`config.mk`:
```
export PLATFORM = ihp-sg13g2
export DESIGN_NAME = axi_4_lite_mst
export DESIGN_NICKNAME = d
export VERILOG_FILES = /design/src/rtl/axi_4_lite_mst.sv
export SDC_FILE = /design/constraint.sdc
export NUM_CORES = 1
export LEC_CHECK = 0
export BUFFER_PORTS_ARGS = -buffer_cell sg13g2_buf_2
export CELL_PAD_IN_SITES_DETAIL_PLACEMENT = 1
export CELL_PAD_IN_SITES_GLOBAL_PLACEMENT = 2
export CORE_AREA = 25 25 185 267
export CTS_BUF_LIST = sg13g2_buf_8
export CTS_CLUSTER_SIZE = 5
export DETAILED_ROUTE_END_ITERATION = 8
export DIE_AREA = 0 0 210 292
export PLACE_DENSITY_LB_ADDON = 0.15
export SYNTH_ARGS = -nofsm -noshare
export SYNTH_HDL_FRONTEND = slang
export SYNTH_SLANG_ARGS = --single-unit
```
`constraint.sdc`:
```
create_clock -name M_AXI_ACLK -period 0.9 [get_ports M_AXI_ACLK]
set_input_delay 0.09 -clock M_AXI_ACLK [delete_from_list [all_inputs] [get_ports M_AXI_ACLK]]
set_output_delay 0.09 -clock M_AXI_ACLK [all_outputs]
set_load 0.005 [all_outputs]
```
`src/rtl/axi_4_lite_mst.sv`:
```
// AXI4-Lite single-outstanding master: turns a cmd/rsp handshake into one
// AXI4-Lite read or write at a time. All outputs come straight from flops.
module axi_4_lite_mst #(
    parameter int unsigned C_AXI_ADDR_WIDTH = 32,
    parameter int unsigned C_AXI_DATA_WIDTH = 32,
    parameter int unsigned C_TIMEOUT_CYCLES = 256
) (
    input  logic                          M_AXI_ACLK,
    input  logic                          M_AXI_ARESETN,
    // Command side
    input  logic                          cmd_valid,
    output logic                          cmd_ready,
    input  logic                          cmd_write,
    input  logic [C_AXI_ADDR_WIDTH-1:0]   cmd_addr,
    input  logic [C_AXI_DATA_WIDTH-1:0]   cmd_wdata,
    input  logic [C_AXI_DATA_WIDTH/8-1:0] cmd_wstrb,
    // Response side
    output logic                          rsp_valid,
    input  logic                          rsp_ready,
    output logic [C_AXI_DATA_WIDTH-1:0]   rsp_rdata,
    output logic [1:0]                    rsp_resp,
    output logic                          timeout,
    // Write address channel
    output logic                          M_AXI_AWVALID,
    input  logic                          M_AXI_AWREADY,
    output logic [C_AXI_ADDR_WIDTH-1:0]   M_AXI_AWADDR,
    output logic [2:0]                    M_AXI_AWPROT,
    // Write data channel
    output logic                          M_AXI_WVALID,
    input  logic                          M_AXI_WREADY,
    output logic [C_AXI_DATA_WIDTH-1:0]   M_AXI_WDATA,
    output logic [C_AXI_DATA_WIDTH/8-1:0] M_AXI_WSTRB,
    // Write response channel
    input  logic                          M_AXI_BVALID,
    output logic                          M_AXI_BREADY,
    input  logic [1:0]                    M_AXI_BRESP,
    // Read address channel
    output logic                          M_AXI_ARVALID,
    input  logic                          M_AXI_ARREADY,
    output logic [C_AXI_ADDR_WIDTH-1:0]   M_AXI_ARADDR,
    output logic [2:0]                    M_AXI_ARPROT,
    // Read data channel
    input  logic                          M_AXI_RVALID,
    output logic                          M_AXI_RREADY,
    input  logic [C_AXI_DATA_WIDTH-1:0]   M_AXI_RDATA,
    input  logic [1:0]                    M_AXI_RRESP
);

    localparam int unsigned StrbW = C_AXI_DATA_WIDTH / 8;
    localparam int unsigned CntW  = $clog2(C_TIMEOUT_CYCLES + 1);
    localparam logic [CntW-1:0] CntMax = CntW'(C_TIMEOUT_CYCLES);

    typedef enum logic [2:0] {
        StIdle,
        StWrite,
        StAr,
        StR,
        StRsp
    } state_e;

    state_e                state_q, state_d;
    logic                  cmd_ready_q, cmd_ready_d;
    logic                  awvalid_q, awvalid_d;
    logic                  wvalid_q, wvalid_d;
    logic                  bready_q, bready_d;
    logic                  arvalid_q, arvalid_d;
    logic                  rready_q, rready_d;
    logic                  aw_done_q, aw_done_d;
    logic                  w_done_q, w_done_d;
    logic [C_AXI_ADDR_WIDTH-1:0] addr_q, addr_d;
    logic [C_AXI_DATA_WIDTH-1:0] wdata_q, wdata_d;
    logic [StrbW-1:0]      wstrb_q, wstrb_d;
    logic                  rsp_valid_q, rsp_valid_d;
    logic [C_AXI_DATA_WIDTH-1:0] rsp_rdata_q, rsp_rdata_d;
    logic [1:0]            rsp_resp_q, rsp_resp_d;
    logic [CntW-1:0]       cnt_q, cnt_d;
    logic                  timeout_q, timeout_d;

    // Next-state and next-output logic for the transaction FSM
    always_comb begin
        state_d     = state_q;
        cmd_ready_d = cmd_ready_q;
        awvalid_d   = awvalid_q;
        wvalid_d    = wvalid_q;
        bready_d    = bready_q;
        arvalid_d   = arvalid_q;
        rready_d    = rready_q;
        aw_done_d   = aw_done_q;
        w_done_d    = w_done_q;
        addr_d      = addr_q;
        wdata_d     = wdata_q;
        wstrb_d     = wstrb_q;
        rsp_valid_d = rsp_valid_q;
        rsp_rdata_d = rsp_rdata_q;
        rsp_resp_d  = rsp_resp_q;
        cnt_d       = cnt_q;
        timeout_d   = timeout_q;

        // Saturating wait counter; the transaction itself is never abandoned
        if (state_q == StWrite || state_q == StAr || state_q == StR) begin
            cnt_d     = (cnt_q == CntMax) ? cnt_q : cnt_q + CntW'(1);
            timeout_d = timeout_q | (cnt_d == CntMax);
        end

        unique case (state_q)
            StIdle: begin
                if (cmd_valid && cmd_ready_q) begin
                    cmd_ready_d = 1'b0;
                    addr_d      = cmd_addr;
                    wdata_d     = cmd_wdata;
                    wstrb_d     = cmd_wstrb;
                    cnt_d       = '0;
                    if (cmd_write) begin
                        awvalid_d = 1'b1;
                        wvalid_d  = 1'b1;
                        bready_d  = 1'b1;
                        aw_done_d = 1'b0;
                        w_done_d  = 1'b0;
                        state_d   = StWrite;
                    end else begin
                        arvalid_d = 1'b1;
                        state_d   = StAr;
                    end
                end
            end
            StWrite: begin
                aw_done_d = aw_done_q | (awvalid_q & M_AXI_AWREADY);
                w_done_d  = w_done_q | (wvalid_q & M_AXI_WREADY);
                awvalid_d = ~aw_done_d;
                wvalid_d  = ~w_done_d;
                // An early B still ends the write; nothing is left pending
                if (M_AXI_BVALID && bready_q) begin
                    awvalid_d   = 1'b0;
                    wvalid_d    = 1'b0;
                    bready_d    = 1'b0;
                    rsp_resp_d  = M_AXI_BRESP;
                    rsp_rdata_d = '0;
                    rsp_valid_d = 1'b1;
                    state_d     = StRsp;
                end
            end
            StAr: begin
                if (arvalid_q && M_AXI_ARREADY) begin
                    arvalid_d = 1'b0;
                    rready_d  = 1'b1;
                    state_d   = StR;
                end
            end
            StR: begin
                if (M_AXI_RVALID && rready_q) begin
                    rready_d    = 1'b0;
                    rsp_rdata_d = M_AXI_RDATA;
                    rsp_resp_d  = M_AXI_RRESP;
                    rsp_valid_d = 1'b1;
                    state_d     = StRsp;
                end
            end
            StRsp: begin
                if (rsp_valid_q && rsp_ready) begin
                    rsp_valid_d = 1'b0;
                    cmd_ready_d = 1'b1;
                    state_d     = StIdle;
                end
            end
            default: begin
                state_d = StIdle;
            end
        endcase
    end

    // State and output registers with synchronous active-low reset
    always_ff @(posedge M_AXI_ACLK) begin
        if (!M_AXI_ARESETN) begin
            state_q     <= StIdle;
            cmd_ready_q <= 1'b1;
            awvalid_q   <= 1'b0;
            wvalid_q    <= 1'b0;
            bready_q    <= 1'b0;
            arvalid_q   <= 1'b0;
            rready_q    <= 1'b0;
            aw_done_q   <= 1'b0;
            w_done_q    <= 1'b0;
            addr_q      <= '0;
            wdata_q     <= '0;
            wstrb_q     <= '0;
            rsp_valid_q <= 1'b0;
            rsp_rdata_q <= '0;
            rsp_resp_q  <= 2'b00;
            cnt_q       <= '0;
            timeout_q   <= 1'b0;
        end else begin
            state_q     <= state_d;
            cmd_ready_q <= cmd_ready_d;
            awvalid_q   <= awvalid_d;
            wvalid_q    <= wvalid_d;
            bready_q    <= bready_d;
            arvalid_q   <= arvalid_d;
            rready_q    <= rready_d;
            aw_done_q   <= aw_done_d;
            w_done_q    <= w_done_d;
            addr_q      <= addr_d;
            wdata_q     <= wdata_d;
            wstrb_q     <= wstrb_d;
            rsp_valid_q <= rsp_valid_d;
            rsp_rdata_q <= rsp_rdata_d;
            rsp_resp_q  <= rsp_resp_d;
            cnt_q       <= cnt_d;
            timeout_q   <= timeout_d;
        end
    end

    assign cmd_ready     = cmd_ready_q;
    assign rsp_valid     = rsp_valid_q;
    assign rsp_rdata     = rsp_rdata_q;
    assign rsp_resp      = rsp_resp_q;
    assign timeout       = timeout_q;
    assign M_AXI_AWVALID = awvalid_q;
    assign M_AXI_AWADDR  = addr_q;
    assign M_AXI_AWPROT  = 3'b000;
    assign M_AXI_WVALID  = wvalid_q;
    assign M_AXI_WDATA   = wdata_q;
    assign M_AXI_WSTRB   = wstrb_q;
    assign M_AXI_BREADY  = bready_q;
    assign M_AXI_ARVALID = arvalid_q;
    assign M_AXI_ARADDR  = addr_q;
    assign M_AXI_ARPROT  = 3'b000;
    assign M_AXI_RREADY  = rready_q;

endmodule

```
==> flow_metrics.env, run 1 <==
export IMPL_tritoncts="built"
export IMPL_netlist_cell_type_count=34
export IMPL_cts_root_buf="buf_8"
export IMPL_drv_fanout=1
export IMPL_status="finished with violations"
export IMPL_critPathKind="reg -> reg"
export IMPL_antenna_left=0
export IMPL_cp_max_fo=8
export IMPL_clkSlewWorstSetupHoldPaths_ps=20
export IMPL_cts_buffer_depth=3
export IMPL_numCtsBuffers=49
export IMPL_rsz0062_at_grt="yes"
export IMPL_fill_cells=2502
export IMPL_clk_latency_ps=300
export IMPL_fin_worst_skew_ps=6.83
export IMPL_p_leak_nw=1270
export IMPL_dieArea_sq_um=61300
export IMPL_h_tree_depth=5
export IMPL_synth_compound_area_share_pct=18.7
export IMPL_hpwlAfterDp_um=26500
export IMPL_nets=1316
export IMPL_routedWlPerCell_um=28.9
export IMPL_syn_inst=612
export IMPL_initial_utilization_pct=27.7
export IMPL_num_rows=63
export IMPL_worstPathArrival_ps=1230
export IMPL_grtUsageTotal_pct=7.35
export IMPL_core_area_sq_um=38000
export IMPL_grt_max_degree=17
export IMPL_hold_depth=3
export IMPL_maxSlewViolCount=0
export IMPL_p_int_w=0.0133
export IMPL_clockPowerShare_pct=35.7
export IMPL_reg2reg_depth=7
export IMPL_antenna_cells=0
export IMPL_fin_ws_ps=-156
export IMPL_drt_initial_drc_count=178
export IMPL_violations="max-fanout violations, negative setup slack"
export IMPL_tapCellCount=0
export IMPL_io_pins=262
export IMPL_finalSetupViolations=120
export IMPL_p_switching_w=0.00317
export IMPL_period_needed_ps=1060
export IMPL_die_x_um=210
export IMPL_swShare_pct=19.2
export IMPL_required_ps=1080
export IMPL_multiInputGateArea_sq_um=4030
export IMPL_post_route_period_util_pct=117
export IMPL_die_h_um=292
export IMPL_p_seq_share_pct=48.4
export IMPL_grt_pass1_wl_um=50600
export IMPL_fin_area_sq_um=18800
export IMPL_synth_xor_area_share_pct=0.691
export IMPL_yosys_area_share_simple_pct=13.3
export IMPL_synth_seq_cells=124
export IMPL_post_route_drc_count=0
export IMPL_regArea_sq_um=6090
export IMPL_drtPass1Iterations=4
export IMPL_drive_gt1_share_pct=43.7
export IMPL_placed_area_sq_um=14300
export IMPL_finalCoreUtilization_pct=49.6
export IMPL_port_buffers=255
export IMPL_vias_per_cell=4.98
export IMPL_cp_end_kind="register"
export IMPL_synthesis_area_sq_um=10500
export IMPL_avgSynthCellArea_sq_um=17.2
export IMPL_critPathLaunchType="register"
export IMPL_synth_mux_area_share_pct=0.345
export IMPL_grt_pass1_vias=6755
export IMPL_place_congestion=0.565
export IMPL_cts_sinks=124
export IMPL_worst_hold_path_type="in -> reg"
export IMPL_powerDensity_nw_per_um2=878
export IMPL_areaGrowthSynthToFinish_pct=79.1
export IMPL_comb_power_share_pct=15.9
export IMPL_grt_ovfl_total=0
export IMPL_yosysWarnings=1
export IMPL_finalHoldViolations=0
export IMPL_fmax_ghz=0.947
export IMPL_synth_comb_area_leader="compound AO/OA/AOI/OAI gates"
export IMPL_yosysSeqAreaShare_pct=57.8
export IMPL_worstMarginPinSlew_ps=246
export IMPL_relSlewSlack_pct=90.2
export IMPL_ir_drop_uv=21200
export IMPL_drv_cap=0
export IMPL_antenna_found_initial=0
export IMPL_drt_wl_total_um=34700
export IMPL_via_count=5993
[layout by cell type, fill, tap and decap left out, types with 7 or more instances in the layout]
cell	n
tiehi	124
nor2_2	12
nor2_1	37
buf_8	76
dlygate4sd3_1	102
buf_1	54
nand3_1	14
a21oi_1	42
buf_16	24
a21oi_2	47
inv_1	13
nand2_2	56
nand2_1	20
buf_2	280
a22oi_1	33
buf_4	14
o21ai_1	82
dfrbpq_1	117
dfrbpq_2	7
[critical path, cell delays in order, from the launching register on]
cell and delay [ps]:
dfrbpq_2 190, buf_2 80, nand3b_1 120, a21o_1 170, buf_8 110, buf_16 80
a22oi_1 120, nor2_2 60
[cell usage after synthesis]
cell type	instances	area share, %
a21o_1	3	0.36
a21oi_1	88	7.6
a21oi_2	1	0.14
a221oi_1	1	0.14
a22oi_1	33	3.4
and2_1	1	0.086
and4_1	1	0.14
buf_1	65	4.5
buf_16	1	0.43
buf_2	9	0.78
buf_4	7	0.97
buf_8	8	1.8
dfrbpq_1	124	58
inv_1	10	0.52
mux2_1	2	0.35
nand2_1	76	5.3
nand2b_1	1	0.086
nand3_1	14	1.2
nand3b_1	3	0.36
nand4_1	6	0.62
nor2_1	47	3.2
nor2_2	2	0.21
nor2b_1	2	0.17
nor3_1	6	0.52
nor4_1	3	0.31
nor4_2	1	0.21
o21ai_1	82	7.1
or2_1	4	0.35
or3_1	2	0.24
or4_1	2	0.28
tiehi	1	0.069
tielo	1	0.069
xnor2_1	4	0.55
xor2_1	1	0.14
[through the flow]
stage	TNS (ps)	setup slack [ps]	cells	hold slack, ps	power [W]
2_1_floorplan	-4690	-75.1	740	189	0.00888
3_3_place_gp	-9730	-166	1026	259	0.00983
3_5_place_dp	-12150	-276	1027	262	0.00983
4_1_cts	-10270	-134	1199	7.45	0.0163
5_1_grt	-20790	-227	1204	12.4	0.0172
6_report	-10560	-156	1204	19.0	0.0165
[power by group through the flow]
stage               registers, W  logic (W)  clock network [W]
floorplan                0.00803   0.000851                  0
global placement         0.00805    0.00178                  0
detailed placement       0.00806    0.00178                  0
CTS                      0.00800    0.00233            0.00600
global route             0.00803    0.00283            0.00631
finish                   0.00800    0.00262            0.00590
[cell families (layout without fill, tap and decap cells)]
family	count (synthesis)	after routing
multiplexers	2	2
other	2	130
XOR/XNOR	5	5
AO/OA/AOI/OAI	208	208
buffers and inverters	100	564
AND/OR/NAND/NOR	171	171
flip-flops	124	124
[layout make-up]
type | instances | share of cell area (%)
clock buffer | 49 | 6.14
clock inverter | 4 | 0.116
inverter | 10 | 0.299
multi-input combinational | 386 | 21.4
sequential | 124 | 32.3
tie | 130 | 5.01
timing repair buffer | 501 | 34.7
[metal layers]
layer   track usage [%]  wire length, um  up-vias
Metal1                -                -     3241
Metal2             17.8            18500     2738
Metal3             12.2            16200       14
Metal4                0               30        0
Metal5                0                0        -
[sequential cells by signal, summed over array words and instances (netlist names)]
name	count
M_AXI_ARADDR	32
M_AXI_WDATA	32
rsp_rdata	32
cnt_q	9
M_AXI_WSTRB	4
state_q	3
rsp_resp	2
M_AXI_ARVALID	1
M_AXI_AWVALID	1
M_AXI_BREADY	1
M_AXI_RREADY	1
M_AXI_WVALID	1
aw_done_q	1
cmd_ready	1
rsp_valid	1
timeout	1
w_done_q	1
[repair_timing]
item | CTS | global route
hold endpoints to repair | 102 | 0
setup endpoints to repair | 119 | 125
resized for setup | 81 | 123
pin swaps | 75 | 63
setup buffers | 23 | 9
hold buffers | 102 | 0
[final timing paths]
kind | startpoint | endpoint | slack, ps
max | state_q[1] | rsp_rdata[24] | -160
min | M_AXI_RDATA[26] | rsp_rdata[26] | 20
max reg2reg | state_q[1] | rsp_rdata[24] | -160
min reg2reg | aw_done_q | aw_done_q | 290
No activity file was read; power rests on OpenSTA's default activity.
==> run 2, diff against run 1 <==
--- a/config.mk
+++ b/config.mk
@@ -16,2 +16,3 @@
 export PLACE_DENSITY_LB_ADDON = 0.15
+export RECOVER_POWER = 100
 export SYNTH_ARGS = -nofsm -noshare
==> constraint.sdc (replaced) <==
create_clock -name M_AXI_ACLK -period 0.9 [get_ports M_AXI_ACLK]
set_input_delay 0.135 -clock M_AXI_ACLK [delete_from_list [all_inputs] [get_ports M_AXI_ACLK]]
set_output_delay 0.135 -clock M_AXI_ACLK [all_outputs]
set_load 0.005 [all_outputs]
==> run 2 against run 1 <==
  * The run still ends with max-fanout violations, negative setup slack unresolved
  * Clock power hardly changed
  * Cell count decreased by 3.4%
  * Total power shrank 0.54%
  * Sequential share of layout area rose by 1.4 points
  * Cell area decreased by 4.2%
  * Clock skew shrank 2.2 ps
  * Sequential cell count is the same
  * Critical endpoint is now rsp_rdata[19]
  * Largest cell class is now flip-flops and latches
==> flow_metrics.env, run 2 (synthesis gave the netlist of run 1 again) <==
export IMPL_status="finished with violations"
export IMPL_regArea_sq_um=6090
export IMPL_die_x_um=210
export IMPL_worstMarginPinSlew_ps=258
export IMPL_numCtsBuffers=49
export IMPL_core_area_sq_um=38000
export IMPL_drtPass1Iterations=4
export IMPL_cts_root_buf="buf_8"
export IMPL_post_route_drc_count=0
export IMPL_num_rows=63
export IMPL_setup_tns_ps=-11060
export IMPL_antenna_cells=0
export IMPL_grtUsageTotal_pct=7.31
export IMPL_crit_slowest_cell="dfrbpq_2"
export IMPL_routed_top_layer="Metal4"
export IMPL_cts_buffer_depth=3
export IMPL_stdcell_count=1163
export IMPL_grt_pass1_vias=6560
export IMPL_worst_hold_path_type="in -> reg"
export IMPL_worstPathArrival_ps=1210
export IMPL_drv_fanout=1
export IMPL_cp_slowest_stage_delay_ps=210
export IMPL_finalHoldViolations=0
export IMPL_wl_metal3_um=16100
export IMPL_cp_max_fo=7
export IMPL_clkSlewWorstSetupHoldPaths_ps=20
export IMPL_die_h_um=292
export IMPL_nets=1274
export IMPL_drt_wl_total_um=34500
export IMPL_drive_gt1_share_pct=36.1
export IMPL_critPathKind="reg -> reg"
export IMPL_violations="max-fanout violations, negative setup slack"
export IMPL_drv_cap=0
export IMPL_cts_sinks=124
export IMPL_fill_cells=2598
export IMPL_ir_drop_uv=25900
export IMPL_period_needed_ps=1030
export IMPL_place_congestion=0.564
export IMPL_grt_pass1_wl_um=50000
export IMPL_grt_max_degree=17
export IMPL_final_common_cell="buf_1"
export IMPL_initial_utilization_pct=27.7
export IMPL_drt_metal2_wl_um=18200
export IMPL_via_count=5873
export IMPL_clk_latency_ps=300
export IMPL_h_tree_depth=5
export IMPL_whs_ps=23.9
export IMPL_multiInputGateArea_sq_um=4160
export IMPL_tapCellCount=0
export IMPL_wl_metal4_um=170
export IMPL_drt_initial_drc_count=191
export IMPL_fin_worst_skew_ps=4.65
export IMPL_dp_cells=1026
export IMPL_areaGrowthSynthToFinish_pct=71.6
export IMPL_io_pins=262
export IMPL_critPathLaunchType="register"
export IMPL_antenna_left=0
export IMPL_hpwlAfterDp_um=26700
export IMPL_fmax_ghz=0.972
export IMPL_final_cell_mix="183 x buf_1, 145 x buf_2, 124 x tiehi, 117 x dfrbpq_1, 86 x buf_8"
export IMPL_rsz0062_at_grt="yes"
export IMPL_powerDensity_nw_per_um2=912
export IMPL_grt_ovfl_total=0
export IMPL_critPathMostFrequentCell="buf_8"
export IMPL_p_leak_nw=1300
export IMPL_post_route_period_util_pct=114
export IMPL_finalCoreUtilization_pct=47.5
export IMPL_maxSlewViolCount=0
export IMPL_dieArea_sq_um=61300
export IMPL_finalSetupViolations=121
export IMPL_routedWlPerCell_um=29.7
export IMPL_required_ps=1080
export IMPL_vias_per_cell=5.05
export IMPL_port_buffers=255
export IMPL_antenna_found_initial=0
export IMPL_tritoncts="built"
export IMPL_path_cells="buf_8 -> nand3b_1 -> nor2_2 -> buf_2 -> buf_8 -> a22oi_1 -> nor2_1"
export IMPL_fin_ws_ps=-129
export IMPL_cp_end_kind="register"
export IMPL_post_place_ws_ps=-163
export IMPL_relSlewSlack_pct=89.7
-- run 2: critical path: cells and delay by family, from the launching register on --
kind | cells | cell delay (ps)
simple gates | 3 | 350
buf+inv | 3 | 280
flops | 1 | 210
compound gates | 1 | 70
-- run 2: stage by stage --
| step | power [W] | instance area (sq um) |
|---|---|---|
| finish | 0.0164 | 18000 |
| floorplan | 0.00888 | 11600 |
| global placement | 0.00985 | 14500 |
| CTS | 0.0165 | 17900 |
| detailed placement | 0.00985 | 14500 |
| global route | 0.0170 | 18000 |
-- run 2: per-layer routing --
metal   up-vias  GRT usage [%]
Metal5        -              0
Metal4        0         0.0284
Metal3       50           12.2
Metal2     2666           17.6
Metal1     3157              -
-- run 2: worst paths after layout --
check / startpoint / endpoint / slack, ps / cells past startpoint
max: state_q[1] / rsp_rdata[19] / -130 / 7
min: cmd_wdata[31] / M_AXI_WDATA[31] / 20 / 3
max reg2reg: state_q[1] / rsp_rdata[19] / -130 / 7
min reg2reg: aw_done_q / aw_done_q / 290 / 2
-- run 2: where the power goes --
group          switching [W]  total [W]  internal, W
sequential          0.000128    0.00799      0.00787
combinational        0.00115    0.00250      0.00135
clock                0.00194    0.00593      0.00399
-- run 2: repair_timing --
item,4_1_cts,5_1_grt
hold buffers,67,0
setup buffers,12,9
hold endpoints to repair,67,0
setup endpoints to repair,125,125
gates resized for setup,153,60
pin swaps,86,63
-- run 2: layout make-up --
type | instances | area share, %
Timing Repair Buffer | 459 | 31.0
Sequential cell | 124 | 33.8
Multi-Input combinational cell | 386 | 23.1
Clock inverter | 5 | 0.151
Tie cell | 130 | 5.24
Clock buffer | 49 | 6.41
Inverter | 10 | 0.312
==> run 3, diff against run 2 <==
Settings changed: PLACE_DENSITY_LB_ADDON 0.15 to 0.1.
==> run 3 against run 2 <==
  * The flow still finishes with violations (max-fanout violations, negative setup slack)
  * Global-route usage up 0.24 points
  * Maximum frequency down 1.5%
  * Count of clock-buffer cells in the layout unchanged
  * Critical path depth unchanged
  * Critical endpoint is now M_AXI_WDATA[7]
  * Sequential cell count unchanged
==> flow_metrics.env, run 3 (synthesis gave the netlist of run 1 again) <==
export IMPL_tritoncts="built"
export IMPL_critPathLaunchType="register"
export IMPL_hpwlAfterDp_um=27800
export IMPL_drt_initial_drc_count=290
export IMPL_final_cell_mix="193 x buf_1, 148 x buf_2, 124 x tiehi, 118 x dfrbpq_1, 96 x buf_8"
export IMPL_antenna_cells=0
export IMPL_core_area_sq_um=38000
export IMPL_violations="max-fanout violations, negative setup slack"
export IMPL_powerDensity_nw_per_um2=909
export IMPL_grt_max_degree=17
export IMPL_finalHoldViolations=0
export IMPL_antenna_found_initial=0
export IMPL_clkSlewWorstSetupHoldPaths_ps=20
export IMPL_rsz0062_at_grt="yes"
export IMPL_drv_fanout=1
export IMPL_cp_max_fo=6
export IMPL_vias_per_cell=5.13
export IMPL_routedWlPerCell_um=29.9
export IMPL_worst_hold_path_type="in -> reg"
export IMPL_ir_drop_uv=17300
export IMPL_io_pins=262
export IMPL_critPathKind="reg -> reg"
export IMPL_nets=1294
export IMPL_areaGrowthSynthToFinish_pct=71.2
export IMPL_status="finished with violations"
export IMPL_grt_pass1_wl_um=52000
export IMPL_worstMarginPinSlew_ps=239
export IMPL_worstPathArrival_ps=1210
export IMPL_timing_critical_path_from="state_q[2]"
export IMPL_fin_ws_ps=-144
export IMPL_port_buffers=255
export IMPL_num_rows=63
export IMPL_grt_pass1_vias=6741
export IMPL_via_count=6079
export IMPL_tapCellCount=0
export IMPL_cts_root_buf="buf_8"
export IMPL_required_ps=1070
export IMPL_report_power_total_w=0.0163
export IMPL_fill_cells=2630
export IMPL_placed_area_sq_um=14500
export IMPL_drtPass1Iterations=4
export IMPL_cts_buffer_depth=3
export IMPL_numCtsBuffers=49
export IMPL_fin_worst_skew_ps=4.50
export IMPL_drt_wl_total_um=35400
export IMPL_drv_cap=0
export IMPL_initial_utilization_pct=27.7
export IMPL_finalSetupViolations=123
export IMPL_post_route_period_util_pct=116
export IMPL_antenna_left=0
export IMPL_dieArea_sq_um=61300
export IMPL_h_tree_depth=5
export IMPL_final_common_cell="buf_1"
export IMPL_period_needed_ps=1040
export IMPL_p_leak_nw=1290
export IMPL_whs_ps=18.9
export IMPL_die_x_um=210
export IMPL_die_h_um=292
export IMPL_clk_latency_ps=310
export IMPL_cts_sinks=124
export IMPL_grt_ovfl_total=0
export IMPL_place_congestion=0.599
export IMPL_cp_end_kind="register"
export IMPL_relSlewSlack_pct=90.4
export IMPL_r2r_start="state_q[2]"
export IMPL_fin_area_sq_um=18000
export IMPL_worstHoldStart="cmd_wstrb[3]"
export IMPL_post_route_drc_count=0
export IMPL_drive_gt1_share_pct=32.8
export IMPL_maxSlewViolCount=0
export IMPL_grtUsageTotal_pct=7.55
export IMPL_fmax_ghz=0.958
-- run 3: critical path: stages (launching register included) --
cell,delay (ps)
dfrbpq_2,180
nand3b_1,130
buf_4,110
nor2_2,100
buf_8,120
buf_2,110
nand2_1,70
a21oi_1,90
-- run 3: final timing paths --
check                   end  slack [ps]  depth (start not counted)
max          M_AXI_WDATA[7]        -140                          7
min          M_AXI_WSTRB[3]          20                          3
max reg2reg  M_AXI_WDATA[7]        -140                          7
min reg2reg  M_AXI_WDATA[1]         300                          2
-- run 3: power by group --
group	switching, W	internal [W]
Combinational	0.00111	0.00127
Sequential	0.000129	0.00787
Clock	0.00198	0.00400
Total	0.00321	0.0131
-- run 3: metal layers --
| metal | vias to the layer above | global-route usage (%) | wire (um) | share of wire, % |
|---|---|---|---|---|
| Metal1 | 3201 | - | - | - |
| Metal2 | 2820 | 18.7 | 19100 | 54 |
| Metal3 | 58 | 12.2 | 16100 | 45 |
| Metal4 | 0 | 0.0213 | 216 | 0.61 |
| Metal5 | - | 0 | 0 | 0 |
-- run 3: through the flow --
stage	utilization (%)	worst slack [ps]	TNS, ps	cells
floorplan	-	-75.1	-4690	740
global placement	38.2	-159	-10310	1033
detailed placement	38.2	-195	-13600	1033
CTS	46.5	-155	-12410	1168
global route	47.4	-229	-19410	1185
finish	47.4	-144	-10820	1185
-- run 3: repair_timing --
action,CTS,global route
setup buffers,20,10
hold buffers,60,9
setup endpoints to repair,124,127
hold endpoints to repair,60,9
pin swaps,77,59
resized for setup,124,63
-- run 3: area by class of cell --
type	instances	area [sq um]	area share, %
Clock inverter	7	38.1	0.212
Tie cell	130	943	5.24
Timing Repair Buffer	479	5730	31.9
Sequential cell	124	6090	33.8
Clock buffer	49	1160	6.42
Inverter	10	54.4	0.303
Multi-Input combinational cell	386	3980	22.1
